[src/rtl/semafor_ctrl.sv]
// Traffic-light sequencer: runs the lamp cycle and applies UART commands only at safe points.
// Optional pedestrian request/walk support is enabled by defining SEMAFOR_PED_EN.
module semafor_ctrl #(
    parameter int T_RED         = 32,
    parameter int T_RED_YEL     = 8,
    parameter int T_GREEN       = 32,
    parameter int T_GREEN_BLINK = 16,
    parameter int T_YELLOW      = 8,
    parameter int BLINK_HALF    = 4,
    parameter int CNT_W         = 8
) (
    input  logic       rxclk,
    input  logic       reset,
    input  logic [1:0] cmd_data,
    input  logic       cmd_valid,
`ifdef SEMAFOR_PED_EN
    input  logic       ped_req,
    output logic       ped_walk,
`endif
    output logic       lamp_red,
    output logic       lamp_yel,
    output logic       lamp_grn,
    output logic [1:0] mode,
    output logic       busy
);

    typedef enum logic [2:0] {
        S_RED,
        S_RED_YEL,
        S_GREEN,
        S_GREEN_BLINK,
        S_YELLOW,
        S_OFF,
        S_FLASH
    } state_t;

    localparam logic [1:0] MODE_OFF   = 2'b00;
    localparam logic [1:0] MODE_RUN   = 2'b01;
    localparam logic [1:0] MODE_STOP  = 2'b10;
    localparam logic [1:0] MODE_FLASH = 2'b11;

    localparam logic [CNT_W-1:0] LD_RED   = CNT_W'(T_RED - 1);
    localparam logic [CNT_W-1:0] LD_RY    = CNT_W'(T_RED_YEL - 1);
    localparam logic [CNT_W-1:0] LD_GREEN = CNT_W'(T_GREEN - 1);
    localparam logic [CNT_W-1:0] LD_GB    = CNT_W'(T_GREEN_BLINK - 1);
    localparam logic [CNT_W-1:0] LD_YEL   = CNT_W'(T_YELLOW - 1);
    localparam logic [CNT_W-1:0] LD_BLINK = CNT_W'(BLINK_HALF - 1);

    state_t           state_q, state_d;
    logic [CNT_W-1:0] timer_q, timer_d;
    logic [CNT_W-1:0] blink_cnt_q, blink_cnt_d;
    logic             blink_on_q, blink_on_d;
    logic [1:0]       mode_q, mode_d;
    logic [1:0]       pend_q, pend_d;
    logic             busy_q, busy_d;
    logic [2:0]       lamp_q, lamp_d;

    logic             enter;
    logic             expired;
    logic             apply_req;
    logic [CNT_W-1:0] timer_dec;
    state_t           apply_state;
    logic [CNT_W-1:0] apply_timer;

    always_ff @(posedge rxclk or posedge reset) begin
        if (reset) begin
            state_q     <= S_RED;
            timer_q     <= '0;
            blink_cnt_q <= LD_BLINK;
            blink_on_q  <= 1'b1;
            mode_q      <= MODE_STOP;
            pend_q      <= MODE_OFF;
            busy_q      <= 1'b0;
            lamp_q      <= 3'b100;
        end else begin
            state_q     <= state_d;
            timer_q     <= timer_d;
            blink_cnt_q <= blink_cnt_d;
            blink_on_q  <= blink_on_d;
            mode_q      <= mode_d;
            pend_q      <= pend_d;
            busy_q      <= busy_d;
            lamp_q      <= lamp_d;
        end
    end

    always_comb begin
        state_d     = state_q;
        timer_d     = timer_q;
        mode_d      = mode_q;
        pend_d      = pend_q;
        busy_d      = busy_q;
        enter       = 1'b0;
        expired     = (timer_q == '0);
        timer_dec   = expired ? timer_q : timer_q - 1'b1;
        apply_req   = busy_q && (pend_q != mode_q);
        apply_state = S_RED;
        apply_timer = '0;

        // Where a pending command lands once the lamps are at a safe point.
        case (pend_q)
            MODE_OFF:   apply_state = S_OFF;
            MODE_FLASH: apply_state = S_FLASH;
            MODE_RUN:   apply_timer = LD_RED;
            default:    apply_timer = '0;
        endcase

        if (busy_q && !apply_req) begin
            busy_d = 1'b0;
        end

        case (state_q)
            S_RED: begin
                if (apply_req) begin
                    state_d = apply_state;
                    timer_d = apply_timer;
                    mode_d  = pend_q;
                    busy_d  = 1'b0;
                    enter   = 1'b1;
                end else if (mode_q == MODE_RUN) begin
                    if (expired) begin
                        state_d = S_RED_YEL;
                        timer_d = LD_RY;
                        enter   = 1'b1;
                    end else begin
                        timer_d = timer_dec;
                    end
                end
            end
            S_RED_YEL: begin
                if (apply_req) begin
                    state_d = S_RED;
                    timer_d = LD_RED;
                    enter   = 1'b1;
                end else if (expired) begin
                    state_d = S_GREEN;
                    timer_d = LD_GREEN;
                    enter   = 1'b1;
                end else begin
                    timer_d = timer_dec;
                end
            end
            S_GREEN: begin
                if (apply_req) begin
                    state_d = S_YELLOW;
                    timer_d = LD_YEL;
                    enter   = 1'b1;
                end else if (expired) begin
                    state_d = S_GREEN_BLINK;
                    timer_d = LD_GB;
                    enter   = 1'b1;
                end else begin
`ifdef SEMAFOR_PED_EN
                    timer_d = (ped_req && (timer_dec > LD_BLINK)) ? LD_BLINK : timer_dec;
`else
                    timer_d = timer_dec;
`endif
                end
            end
            S_GREEN_BLINK: begin
                if (apply_req || expired) begin
                    state_d = S_YELLOW;
                    timer_d = LD_YEL;
                    enter   = 1'b1;
                end else begin
                    timer_d = timer_dec;
                end
            end
            S_YELLOW: begin
                if (expired) begin
                    state_d = S_RED;
                    timer_d = LD_RED;
                    enter   = 1'b1;
                end else begin
                    timer_d = timer_dec;
                end
            end
            S_OFF, S_FLASH: begin
                if (apply_req) begin
                    state_d = apply_state;
                    timer_d = apply_timer;
                    mode_d  = pend_q;
                    busy_d  = 1'b0;
                    enter   = 1'b1;
                end
            end
            default: begin
                state_d = S_RED;
                timer_d = '0;
                enter   = 1'b1;
            end
        endcase

        // A fresh command always wins over any clear made above on this edge.
        if (cmd_valid) begin
            pend_d = cmd_data;
            busy_d = 1'b1;
        end

        if (enter) begin
            blink_cnt_d = LD_BLINK;
            blink_on_d  = 1'b1;
        end else if (blink_cnt_q == '0) begin
            blink_cnt_d = LD_BLINK;
            blink_on_d  = ~blink_on_q;
        end else begin
            blink_cnt_d = blink_cnt_q - 1'b1;
            blink_on_d  = blink_on_q;
        end

        case (state_d)
            S_RED:         lamp_d = 3'b100;
            S_RED_YEL:     lamp_d = 3'b110;
            S_GREEN:       lamp_d = 3'b001;
            S_GREEN_BLINK: lamp_d = {2'b00, blink_on_d};
            S_YELLOW:      lamp_d = 3'b010;
            S_FLASH:       lamp_d = {1'b0, blink_on_d, 1'b0};
            default:       lamp_d = 3'b000;
        endcase
    end

`ifdef SEMAFOR_PED_EN
    logic ped_walk_q, ped_walk_d;

    always_comb begin
        ped_walk_d = (state_d == S_RED) && (mode_d == MODE_RUN);
    end

    always_ff @(posedge rxclk or posedge reset) begin
        if (reset) begin
            ped_walk_q <= 1'b0;
        end else begin
            ped_walk_q <= ped_walk_d;
        end
    end

    assign ped_walk = ped_walk_q;
`endif

    assign lamp_red = lamp_q[2];
    assign lamp_yel = lamp_q[1];
    assign lamp_grn = lamp_q[0];
    assign mode     = mode_q;
    assign busy     = busy_q;

endmodule

[config.mk]
export PLATFORM = ihp-sg13g2
export DESIGN_NAME = semafor_ctrl
export DESIGN_NICKNAME = d
export VERILOG_FILES = /design/src/rtl/semafor_ctrl.sv
export SDC_FILE = /design/constraint.sdc
export NUM_CORES = 1
export LEC_CHECK = 0
export BUFFER_PORTS_ARGS = -buffer_cell sg13g2_buf_2
export CORE_MARGIN = 20
export CORE_UTILIZATION = 45
export DETAILED_ROUTE_END_ITERATION = 6
export PLACE_DENSITY = 0.74
export SYNTH_ARGS = -nofsm -noshare
export SYNTH_HDL_FRONTEND = slang
export SYNTH_SLANG_ARGS = --single-unit
[constraint.sdc]
create_clock -name rxclk -period 2.11 [get_ports rxclk]
set_clock_uncertainty 0.1 [all_clocks]
set_input_delay 0.211 -clock rxclk [delete_from_list [all_inputs] [get_ports rxclk]]
set_output_delay 0.211 -clock rxclk [all_outputs]
set_load 0.01 [all_outputs]
# Yosys cells after proc, flatten, opt, wreduce, memory -nomap -nowiden
# Cells that the tools add are included.
[totals] in_bits=5 output_inout_bits=6 elab_cells=82 reg_bits=28
[classes] n_eq_ne=17 bitwise_logic=1 mux=40 addsub=2 n_reduce_logical=14
[ops] operator="$mux 8" count=12
[ops] operator="$pmux 8 s6" count=1
[ops] operator="$pmux 3 s6" count=2
[ops] operator="$mux 3" count=10
[ops] operator="$logic_not 8->1" count=2
[ops] operator="$sub 8x1->8 const B" count=2
[ops] operator="$eq 3x3->1 const B" count=5
[ops] operator="$eq 3x2->1 const B" count=4
[ops] operator="$mux 1" count=12
[ops] operator="$eq 3x1->1 const B" count=2
[ops] operator="$logic_not 3->1" count=2
[ops] operator="$pmux 3 s2" count=1
[ops] operator="$mux 5" count=1
[ops] operator="$pmux 1 s5" count=1
[ops] operator="$eq 2x1->1 const B" count=2
[ops] operator="$reduce_and 2->1" count=2
[ops] operator="$reduce_or 2->1" count=2
[ops] operator="$ne 3x3->1 const B" count=1
[ops] operator="$reduce_or 3->1" count=1
[ops] operator="$eq 2x2->1 const B" count=1
[ops] operator="$logic_and 1x1->1" count=2
[ops] operator="$logic_not 2->1" count=1
[ops] operator="$ne 2x2->1" count=1
[ops] operator="$ne 2x2->1 const B" count=1
[ops] operator="other kinds (3)" count=3

# Longest topological paths before layout
# Gate-level depths: netlist of the first run.
[logic_depth] word_depth=8 mapped_depth=9 depth_no_buf=7

# Worst setup path before layout of the first run
# OpenSTA, ideal clock, no wires.
[synth_timing] kind="flip-flop to flip-flop" from="register timer_q[2]" to="register lamp_q[1]" path_slack_ns=0.773 t_arrival_ns=1.111 setup_time_ns=0.125 path_buffers=0 t_required_ns=1.885 path_stages_with_launch=7 period_less_slack_ns=1.337 path_cell_list="dfrbpq_1 -> or4_2 -> nor2_1 -> mux2_2 -> a21oi_1 -> a21o_1 -> a22oi_1"
[synth_via] elab_chain_len=7 word_cells_on_any_way=26 classes_between="5 x eq/ne; 18 x mux; 3 x reduce/logical"
[synth_rtl] element="start: declaration" line_no="50" text="logic [CNT_W-1:0] timer_q, timer_d;"
[synth_rtl] element="start signal: assignment" line_no="77" text="timer_q <= timer_d;"
[synth_rtl] element="$logic_not 8->1 (*)" line_no="94" text="expired = (timer_q == '0);"
[synth_rtl] element="$mux 3 / $mux 1 (equally long branches)" line_no="121, 135, 148"
[synth_rtl] element="$mux 3 / $mux 1 (equally long branches)" line_no="120" text="end else if (mode_q == MODE_RUN) begin"
[synth_rtl] element="$mux 3 / $mux 1 (equally long branches)" line_no="114" text="if (apply_req) begin"
[synth_rtl] element="$pmux 3 s6 / $pmux 1 s5 (equally long branches)" line_no="112" text="case (state_q)"
[synth_rtl] element="$eq 3x3->1 (tied with other cells)" line_no="211" text="case (state_d)"
[synth_rtl] element="$pmux 3 s6 (*)" line_no="211"
[synth_rtl] element="net lamp_d[1]" line_no="56" text="logic [2:0] lamp_q, lamp_d;"
[synth_rtl] element="end signal: assignment" line_no="83" text="lamp_q <= lamp_d;"
[synth_rtl] element="end: declaration" line_no="56"
# Mark *: on every way through the listed nets, which the timed path passes. The rest lies on a longest branch.
# A chain may end at the register's enable or synchronous reset.

# Final worst setup path of the first run
[layout_timing] from="register state_q[2]" to="register timer_q[1]"
[layout_via] elab_chain_len=4 word_cells_on_any_way=12 classes_between="8 x eq/ne; 1 x mux; 3 x reduce/logical"
[layout_rtl] element="start: declaration" line_no="49" text="state_t state_q, state_d;"
[layout_rtl] element="start signal: assignment" line_no="76" text="state_q <= state_d;"
[layout_rtl] element="$eq 3x3->1" line_no="112"
[layout_rtl] element="$reduce_or 2->1" line_no="112"
[layout_rtl] element="$ne 2x2->1 (no line)"
[layout_rtl] element="$reduce_and 2->1 (no line)"
# Parallel ways exist; a longest one is shown, timed or not.

==> results summary, run 1 <==
The measured slew at the worst slew-check pin came out at 0.293 ns. After detailed routing, the number of remaining DRC violations is 0. The average instance in the mapped netlist occupies 15.5 um^2. The tree is rooted in a buf_4. The sort of element at the start of the critical path is a flop. TritonCTS built the clock tree. The length of routed Metal3 wiring came out at 2370 um.

The global-route wire length before repair came out at 8940 um. Synthesis produced 213 cells. The area growth from synthesis to final layout came out at 2.86%. The number of max-fanout violations in the final report is 0.

The placeable core region came out at 6780 um^2. The share of the clock period used by the worst path after layout is 0.780. The number of nets in the synthesized netlist is 218. After synthesis, the netlist uses 31 different library cells. 0 antenna diodes ended up in the layout.

The highest ir drop seen on vdd is 0.00387 V. For this run, the detailed router's first-pass iteration total came to 5. The smallest hold slack is 0.0891 ns. The number of primary I/O pins is 11. The routability congestion estimate from global placement came out at 0.456. In the final design database the tool counted 241 nets. The highest net fanout along the worst path is 8. In the synthesized netlist the dominant register cell turns out to be dfrbpq_1. The number of antenna violations at the first check in global routing is 0. The via count of the first global-routing pass is 1,540. Setup repair after global routing left no endpoint under its margin.

The length of routed Metal4 wiring came out at 201 um. The post-detailed-routing wire length is 5360 um. Based on the critical path, the design can be clocked at up to 0.608 GHz. The number of gates resized after cts came out at 0. The hold path depth is 2. Entering global routing, the biggest net connects 9 pins. The floorplan has 21 rows. The tool flagged a number of max-cap violations equal to 0. The number of buffers created by CTS came out at 5.

The count of hold buffers inserted by post-cts repair is 0. In the layout the commonest cells are dfrbpq_1, o21ai_1, nor2_1. The shortest period the worst path allows came out at 1.64 ns. The half-perimeter wire length after placement is 4120 um. The accumulated negative setup slack is 0 ns. The headroom to the max-slew limit came out at 0.883.

The number of tap instances came out at 0. For this block, the via count after detailed routing is 1,583. The number of port buffers came out at 10.

The number of clock sinks seen by CTS is 28. Once detail routing completed, the nets flagged for antenna violations numbered 0. For this block, wires on Metal2 add up to 2780 um. The library cell used most frequently in the layout, excluding fill and tap cells, is dfrbpq_1. The initial core utilization came out at 0.487. The arrival time of data at the critical path endpoint is 1.61 ns. The proportion of synthesized chip area in sequential cells is 0.415. The clock passes through at most 2 buffers.

The number of cells on the worst reg-to-reg path is 7. The worst setup path is captured at a flop. The H-tree generated during clock tree synthesis spans 2 levels. The clock latency at the later pin of the worst-skew pair came out at 0.19 ns. Counting flops and latches in the post-synthesis netlist gives 28. The overall fraction of global-route tracks in use came out at 0.0485. The clock-pin slew on the worst setup and hold paths is 0.05 ns. The via density per instance came out at 6.76. The sum of overflow across all layers after global routing came out at 0.

By startpoint and endpoint, the worst setup path is classified as reg -> reg. The power per standard cell area came out at 739 nW/um^2. In the final layout, the share of cells above drive strength 1 is 0.128. The leakage power total came out at 223 nW. The run finished with clean final reports. Setup violations remaining at the end of the flow were counted as 0. The required time of the critical path came out at 2.08 ns. For this run, the number of Yosys warnings is 1. The average wire per cell in the routed design is 22.9 um.

The die height is 126 um. The detailed router finished its first iteration with 90 violations. In this run the top signal layer used is Metal5. The die boundary width is 126 um. The area of the die is 15,800 um^2. The setup fix buffers added after clock tree synthesis came out at 0. Summing every instance area after synthesis gives 3300 um^2. The min-delay analysis places its worst path in the category in -> reg. The hold violation total from the final report is 0.

The count of final max-slew check failures was 0.
report_power, final:
| group | internal, mW | switching (mW) |
|---|---|---|
| Clock | 0.0875 | 0.0980 |
| Sequential | 1.01 | 0.128 |
| Combinational | 0.499 | 0.684 |
| Total | 1.60 | 0.910 |
routing by layer:
metal,global-route usage,up-vias
Metal1,-,822
Metal2,0.126,711
Metal3,0.0746,48
Metal4,0,2
Metal5,0,-
Yosys cell counts, types with 4 or more instances:
| cell | number | area share |
|---|---|---|
| inv_1 | 10 | 0.016 |
| nor2b_1 | 10 | 0.027 |
| nor2_1 | 18 | 0.040 |
| a21o_1 | 12 | 0.046 |
| dfrbpq_1 | 28 | 0.42 |
| nor3_1 | 8 | 0.022 |
| nand4_1 | 4 | 0.013 |
| o21ai_1 | 24 | 0.066 |
| xor2_1 | 6 | 0.026 |
| buf_8 | 6 | 0.043 |
| mux2_1 | 4 | 0.022 |
| a22oi_1 | 10 | 0.033 |
| a21oi_1 | 10 | 0.027 |
| nand2b_1 | 5 | 0.014 |
| nand3_1 | 7 | 0.019 |
| a221oi_1 | 6 | 0.026 |
| nand2_1 | 17 | 0.037 |
critical path, stage by stage, from the launching register on:
cell      delay (ns)
dfrbpq_1        0.26
buf_1           0.21
nor2b_1         0.24
a22oi_1         0.18
a21oi_2         0.18
a221oi_1        0.13
a21o_1          0.16
a22oi_1         0.07
sequential cells by signal, summed over array words and instances, names as in the netlist:
register and count:
lamp_q 3, blink_on_q 1, blink_cnt_q 8, state_q 3, timer_q 8, busy 1
pend_q 2, mode 2
stage by stage:
step	power (mW)	worst slack, ns	std cells	util	instance area (um^2)
floorplan	2.12	0.773	213	-	3300
global placement	2.29	0.533	229	0.490	3320
detailed placement	2.30	0.531	229	0.490	3320
CTS	2.50	0.497	234	0.501	3400
global route	2.67	0.357	234	0.501	3400
finish	2.51	0.465	234	0.501	3400
area by class of cell:
type | count | area [um^2]
Fill cell | 407 | 3390
Multi-Input combinational cell | 163 | 1670
Sequential cell | 28 | 1370
Timing Repair Buffer | 24 | 192
Inverter | 14 | 87.1
Clock buffer | 5 | 72.6
cells by family (layout without fill, tap and decap cells):
group / Yosys count / count (layout) / synth area share
and+or+nand+nor: 86 / 86 / 0.236
xor gates and xnor gates: 9 / 9 / 0.0396
muxes: 5 / 5 / 0.0280
DFF: 28 / 28 / 0.415
AOI/OAI and AO/OA: 63 / 63 / 0.203
buffers and inverters: 22 / 43 / 0.0780
final timing paths:
check,from,end,slack [ns]
worst max-delay path,state_q[2],timer_q[1],0.47
worst min-delay path,cmd_valid,pend_q[0],0.09
worst max register to register,state_q[2],timer_q[1],0.47
worst min register to register,timer_q[7],timer_q[7],0.19
max in group asynchronous,reset,lamp_q[2],1.13
min in group asynchronous,reset,timer_q[0],0.24
Power figures use the tool's default switching activity.
==> inputs of run 2 (changes only) <==
==> constraint.sdc (replaced) <==
create_clock -name rxclk -period 1.6 [get_ports rxclk]
set_clock_uncertainty 0.1 [all_clocks]
set_input_delay 0.16 -clock rxclk [delete_from_list [all_inputs] [get_ports rxclk]]
set_output_delay 0.16 -clock rxclk [all_outputs]
set_load 0.01 [all_outputs]
==> run 2 against run 1 <==
Effect of this change: critical path type unchanged; routed wire length increased by 1.2%; critical endpoint is now lamp_q[1]; worst hold slack got worse by 0.070 ns; via count decreased by 3.0%; die area unchanged; sequential power increased by 29%; sequential share of layout area decreased by 0.72 points; utilization increased by 0.91 points; non-clock buffer count increased by 8; setup slack got worse by 0.37 ns; sequential cell count unchanged; count of clock-buffer cells in the layout unchanged.
==> results summary, run 2 (synthesis results as in run 1) <==
The sink of the worst hold path is pend_q[0]. In this run the critical register-to-register path is launched from timer_q[0]. The global-route wire length before repair came out at 9240 um (+3.5%). Leaving out fill and tap cells, the most frequent cell in the layout is dfrbpq_1. The DRC violations left came to 0 (unchanged).

The placement-stage worst setup slack came to 0.119 ns (-0.413 ns). The startpoint identified for the worst hold timing path is cmd_valid. The die height is 126 um (unchanged). The worst min-delay path category is in -> reg. In the final layout, the registers with the most flip-flops are blink_cnt_q x8, timer_q x8. The sort of element at the start of the critical path is a flop. The arrival time of data at the critical path endpoint came to 1.48 ns (-0.13 ns).

The average wire per cell in the routed design came to 22.4 um (-2.2%). The clock-pin slew on the worst setup and hold paths is 0.05 ns (about the same). In this design, the largest share of critical-path delay is due to simple AND/OR/NAND/NOR gates. The total chip power came to 3.33 mW (+33%). The half-perimeter wire length after placement came out at 4300 um (+4.4%). The number of antenna violations at the first check in global routing came out at 0 (unchanged). The slowest stage of the critical path is the or4_2 cell. The clock latency at the later pin of the worst-skew pair came out at 0.20 ns (about the same). The number of buffers created by CTS came out at 5 (unchanged). The maximum operating frequency is 0.664 GHz (+9.2%). The via count of the first global-routing pass was 1,601 (+4.0%).

The routability congestion estimate from global placement came out at 0.469 (+3.0%). The number of clock sinks seen by CTS came to 28 (unchanged). The share of the clock period used by the worst path after layout came out at 0.942 (+0.162). The number of cells traversed by the worst register-to-register path came out at 6 (-1). The number of buffers on the longest clock path is 2 (unchanged).

The accumulated negative setup slack is 0 ns (unchanged). The count of standard-cell rows is 21 (unchanged). The leakage power total is 223 nW (-0.25%). The number of antenna repair diodes came out at 0 (unchanged). Setup repair after global routing left no endpoint under its margin. The number of tap instances came out at 0 (unchanged). The portion of total power attributed to combinational logic came out at 0.481 (+0.009).

The power per standard cell area was 962 nW/um^2 (+30%). The final net count came out at 249 (+3.3%). The CTS H-tree depth is 2 (unchanged).

The worst setup path is captured at a flop. The setup fix buffers added after clock tree synthesis is 0 (unchanged). The hold violation total from the final report is 0 (unchanged). The run finished with clean final reports. The headroom to the max-slew limit is 0.897 (+0.0140). The count of final max-slew check failures came out at 0 (unchanged). The power share of the clock group is 0.077 (+0.003). The switching power of the nets is 1.19 mW (+31%).

The count of hold buffers inserted by post-cts repair is 0 (unchanged). The area of the die came out at 15,800 um^2 (unchanged). The number of max-capacitance violations reported was 0 (unchanged). The worst register-to-register path ends at lamp_q[1]. The hold path depth came out at 2 (unchanged). The number of primary I/O pins came out at 11 (unchanged). The final worst setup slack is 0.0933 ns (-0.372 ns). The worst setup path is of the reg -> reg kind. The first-pass iteration count of the detailed router came out at 4 (-1).

The register-to-register setup slack came out at 0.09 ns (-0.37 ns). The number of port buffers came to 10 (unchanged). The area growth from synthesis to final layout came out at 4.73%. The number of routed nets with antenna violations is 0 (unchanged). The initial core utilization is 0.487 (unchanged). The via density per instance is 6.35 (-6.2%). The required time of the critical path came out at 1.57 ns (-0.51 ns). The measured slew at the worst slew-check pin is 0.258 ns (-0.0351 ns). The number of vias in the routed layout came out at 1,536 (-3.0%). The final standard cell utilization of the core is 0.510 (+0.00909).

Walking the worst path, the cells encountered are or4_2, nor2_1, mux2_2, a21oi_1, a21o_1, a22oi_1. The placeable core region came out at 6780 um^2 (unchanged). The net switching fraction of the power is 0.358 (-0.00480). The DRC marker count from the first detailed-route iteration came out at 95 (+5.6%).

The post-detailed-routing wire length came to 5420 um (+1.2%). The maximum number of pins on one net before global-route repair is 9 (unchanged). The overall fraction of global-route tracks in use is 0.0497 (+0.00116). The number of gates resized after cts came out at 0 (unchanged). Leaving out fill and tap cells, the most frequent cells in the layout are dfrbpq_1, o21ai_1, buf_1.

The sequential share of power is 0.443 (-0.011). The sum of overflow across all layers after global routing came to 0 (unchanged). The longest individual stage delay on the worst path is 0.29 ns (+0.03 ns).

The number of max-fanout violations in the final report came out at 0 (unchanged). In this run the clock root is driven by a buf_4. The highest ir drop seen on vdd came out at 0.00602 V (+56%). The highest net fanout along the worst path came out at 5 (-3).

The total setup violations reported at the end of the flow came to 0 (unchanged). TritonCTS built the clock tree. The die boundary width came to 126 um (unchanged). The shortest period the worst path allows is 1.51 ns (-0.138 ns). The sum of buffers and inverters on the critical path came out at 0 (-1). The internal power contribution came out at 2.14 mW (+34%). The ratio of cells with drive above 1 in the final layout is 0.132 (+0.00403).
[run 2: cell count changes in the layout (fill, tap and decap cells not counted), sizes merged]
cell | previous run | this run
buf | 29 | 37
[run 2: cell type report]
| type | count | area, um^2 |
|---|---|---|
| Clock buffer | 5 | 72.6 |
| Fill cell | 393 | 3320 |
| Inverter | 14 | 87.1 |
| Multi-Input combinational cell | 163 | 1670 |
| Sequential cell | 28 | 1370 |
| Timing Repair Buffer | 32 | 254 |
[run 2: through the flow]
stage                     hold WS (ns)  instances  instance area [um^2]
after floorplan                  0.134        213                  3300
after global placement           0.180        237                  3390
after detailed placement         0.180        237                  3390
after CTS                       0.0108        242                  3460
after global routing            0.0176        242                  3460
final                           0.0188        242                  3460
[run 2: worst max path at each step]
stage | from | endpoint | cells past startpoint
after CTS | timer_q[0] | lamp_q[1] | 6
after global routing | timer_q[0] | lamp_q[1] | 6
after global placement | timer_q[0] | lamp_q[1] | 6
after detailed placement | timer_q[0] | lamp_q[1] | 6
final | timer_q[0] | lamp_q[1] | 6
after floorplan | timer_q[2] | lamp_q[1] | 6
[run 2: worst reg2reg max path: stages, from the launching register on]
cell	delay, ns
dfrbpq_1	0.23
or4_2	0.29
nor2_1	0.20
mux2_2	0.23
a21oi_1	0.13
a21o_1	0.14
a22oi_1	0.06
[run 2: routing by layer]
layer	part of all wire	vias to the layer above	global-route usage	wire, um
Metal2	0.54	678	0.126	2950
Metal3	0.43	26	0.0784	2350
Metal1	-	832	-	-
Metal5	0	-	0	0
Metal4	0.022	0	0.000597	118
[run 2: power by group through the flow]
stage | Combinational [mW] | Clock (mW) | Sequential [mW]
2_1_floorplan | 1.32 | 0 | 1.47
5_1_grt | 1.79 | 0.284 | 1.50
4_1_cts | 1.60 | 0.266 | 1.48
6_report | 1.60 | 0.255 | 1.47
3_5_place_dp | 1.58 | 0 | 1.49
3_3_place_gp | 1.57 | 0 | 1.48
==> inputs of run 3 (changes only) <==
--- a/config.mk
+++ b/config.mk
@@ -7,9 +7,9 @@
 export LEC_CHECK = 0
 export BUFFER_PORTS_ARGS = -buffer_cell sg13g2_buf_2
 export CORE_MARGIN = 20
-export CORE_UTILIZATION = 45
+export CORE_UTILIZATION = 61
 export DETAILED_ROUTE_END_ITERATION = 6
-export PLACE_DENSITY = 0.74
+export PLACE_DENSITY = 0.93
 export SYNTH_ARGS = -nofsm -noshare
 export SYNTH_HDL_FRONTEND = slang
 export SYNTH_SLANG_ARGS = --single-unit
==> run 3 against run 2 <==
Effect of this change: sequential cell count is the same; combinational power about the same; total power barely moved; via count grew 4.5%; die area shrank 18%; worst hold slack gained 0.034 ns; final cell count fell by 0.83%; first-iteration DRC count grew 36%; largest power group unchanged.
==> results summary, run 3 (synthesis results as in run 1) <==
The flow ran to the end, and the final reports show no timing, DRC or antenna violations. The DRC violations left came to 0 (unchanged). The worst min-delay path category is in -> reg.

The highest net fanout along the worst path is 5 (unchanged). The clock-pin slew on the worst setup and hold paths was 0.05 ns (about the same). The measured slew at the worst slew-check pin is 0.285 ns (+0.0268 ns). The number of port buffers came to 10 (unchanged). The length of routed Metal4 wiring was 287 um (+140%). Leaving out fill and tap cells, the most frequent cell in the layout is dfrbpq_1. The maximum operating frequency is 0.680 GHz (+2.5%). The clock tree root driver cell is buf_4. The hold violation total from the final report is 0 (unchanged). In the layout the commonest cells are dfrbpq_1, o21ai_1, buf_1.

The longest individual stage delay on the worst path is 0.29 ns (about the same). The number of antenna repair diodes is 0 (unchanged). The number of max-fanout violations in the final report is 0 (unchanged).

The first-pass iteration count of the detailed router is 4 (unchanged). The half-perimeter wire length after placement came out at 4200 um (-2.3%). The number of primary I/O pins came out at 11 (unchanged). Setup repair after global routing left no endpoint under its margin. The overall fraction of global-route tracks in use came out at 0.0616 (+0.0119).

The global-route wire length before repair is 8850 um (-4.3%). The total routed wire length on the Metal2 layer came to 2930 um (-0.91%). The number of tap instances is 0 (unchanged). The total setup violations reported at the end of the flow came out at 0 (unchanged). The number of clock sinks seen by CTS is 28 (unchanged). The leakage power total is 111 nW (-50%). The maximum number of pins on one net before global-route repair is 9 (unchanged).

The count of hold buffers inserted by post-cts repair is 0 (unchanged). The ratio of cells with drive above 1 in the final layout came out at 0.129 (-0.00306). The critical path's top delay family is simple AND/OR/NAND/NOR gates. The sum of buffers and inverters on the critical path came out at 0 (unchanged). Metal2 is the most crowded layer.

The critical path in this run is classified as reg -> reg. The count of standard-cell rows was 18 (-14%). The accumulated negative setup slack was 0 ns (unchanged). The length of routed Metal3 wiring was 2260 um (-4.0%). The headroom to the max-slew limit is 0.886 (-0.0107). The global-route track usage on Metal4 is 0.00304 (+0.00244).

The average wire per cell in the routed design came out at 22.8 um (+2.0%). The largest registers in the layout are blink_cnt_q x8, timer_q x8. The count of final max-slew check failures is 0 (unchanged).

The DRC marker count from the first detailed-route iteration is 129 (+36%). The CTS H-tree depth is 2 (unchanged). The clock latency at the later pin of the worst-skew pair is 0.19 ns (about the same). The final worst setup slack is 0.130 ns (+0.0363 ns). The number of antenna violations at the first check in global routing is 0 (unchanged). The highest ir drop seen on vdd is 0.00588 V (-2.2%). The required time of the critical path is 1.58 ns (about the same). The signal on the critical path passes through or4_2, nor2_1, a21oi_1, a21o_1, or2_2, or2_2. The initial core utilization was 0.665 (+0.178). The number of buffers created by CTS is 5 (unchanged). The Metal3 usage came out at 0.0855 (+0.00710).

The final net count came to 247 (-0.80%). The number of vias in the routed layout came to 1,605 (+4.5%). The area of the die came out at 12,900 um^2 (-18%). The sum of overflow across all layers after global routing is 0 (unchanged). The sort of element at the start of the critical path is a flop. The share of the clock period used by the worst path after layout is 0.919 (-0.0227).

The number of max-capacitance violations reported is 0 (unchanged). The placement-stage worst setup slack came to 0.142 ns (+0.0234 ns). STA classifies the critical path endpoint as a flop. The shortest period the worst path allows came out at 1.47 ns (-0.0363 ns). The post-detailed-routing wire length came out at 5480 um (+1.1%). The via count of the first global-routing pass is 1,543 (-3.6%). The global routing usage on Metal2 is 0.169 (+0.0434). The cell with the largest stage delay on the worst path is or4_2.

The most numerous cell type found on the critical path is or2_2. The via density per instance came out at 6.69 (+5.4%). The placeable core region came out at 4960 um^2 (-27%).

The die boundary width came out at 114 um (-9.6%). The power per standard cell area came out at 966 nW/um^2 (+0.34%). The number of buffers on the longest clock path came out at 2 (unchanged). The routability congestion estimate from global placement came out at 0.472 (+0.47%). The area growth from synthesis to final layout came out at 4.29%. The arrival time of data at the critical path endpoint is 1.45 ns (-0.03 ns). The die height is 114 um (-9.6%). The number of routed nets with antenna violations came out at 0 (unchanged). TritonCTS built the clock tree.
## run 3: changes by cell type in the layout (fill, tap and decap cells not counted), sizes merged
cell  before  now
buf       37   35
## run 3: layout make-up
type	instances	area, um^2
clock buffer	5	72.6
fill	252	1520
inverter	14	87.1
multi-input combinational	163	1680
sequential	28	1370
timing repair buffer	30	236
## run 3: where the power goes
group	switching [mW]	internal (mW)	total (mW)
Sequential	0.157	1.33	1.49
Clock	0.134	0.116	0.250
Combinational	0.907	0.677	1.58
Total	1.20	2.13	3.33
## run 3: final timing paths
| path | from | end | slack, ns | depth (start not counted) |
|---|---|---|---|---|
| setup / recovery | timer_q[0] | lamp_q[2] | 0.13 | 6 |
| hold / removal | cmd_data[1] | pend_q[1] | 0.05 | 2 |
| setup reg to reg | timer_q[0] | lamp_q[2] | 0.13 | 6 |
| hold reg to reg | blink_cnt_q[7] | blink_cnt_q[7] | 0.20 | 2 |
| max in group asynchronous | reset | busy | 0.93 | 3 |
| min in group asynchronous | reset | lamp_q[1] | 0.16 | 2 |
## run 3: what timing repair did
item | CTS | global route
resized for setup | 0 | 1
setup buffers | 0 | 0
setup endpoints to repair | 0 | 1
## run 3: metal layers
metal / vias to the layer above / share of wire
Metal1: 829 / -
Metal2: 720 / 0.53
Metal3: 53 / 0.41
Metal4: 3 / 0.052
Metal5: - / 0.0022
## run 3: metrics by stage
step	instance area, um^2	cells	power (mW)	util	hold slack (ns)
after detailed placement	3370	235	3.05	0.678	0.189
after floorplan	3300	213	2.79	-	0.134
after global placement	3370	235	3.00	0.678	0.185
after CTS	3440	240	3.31	0.693	0.0480
after global routing	3440	240	3.54	0.694	0.0395
final	3440	240	3.33	0.694	0.0525
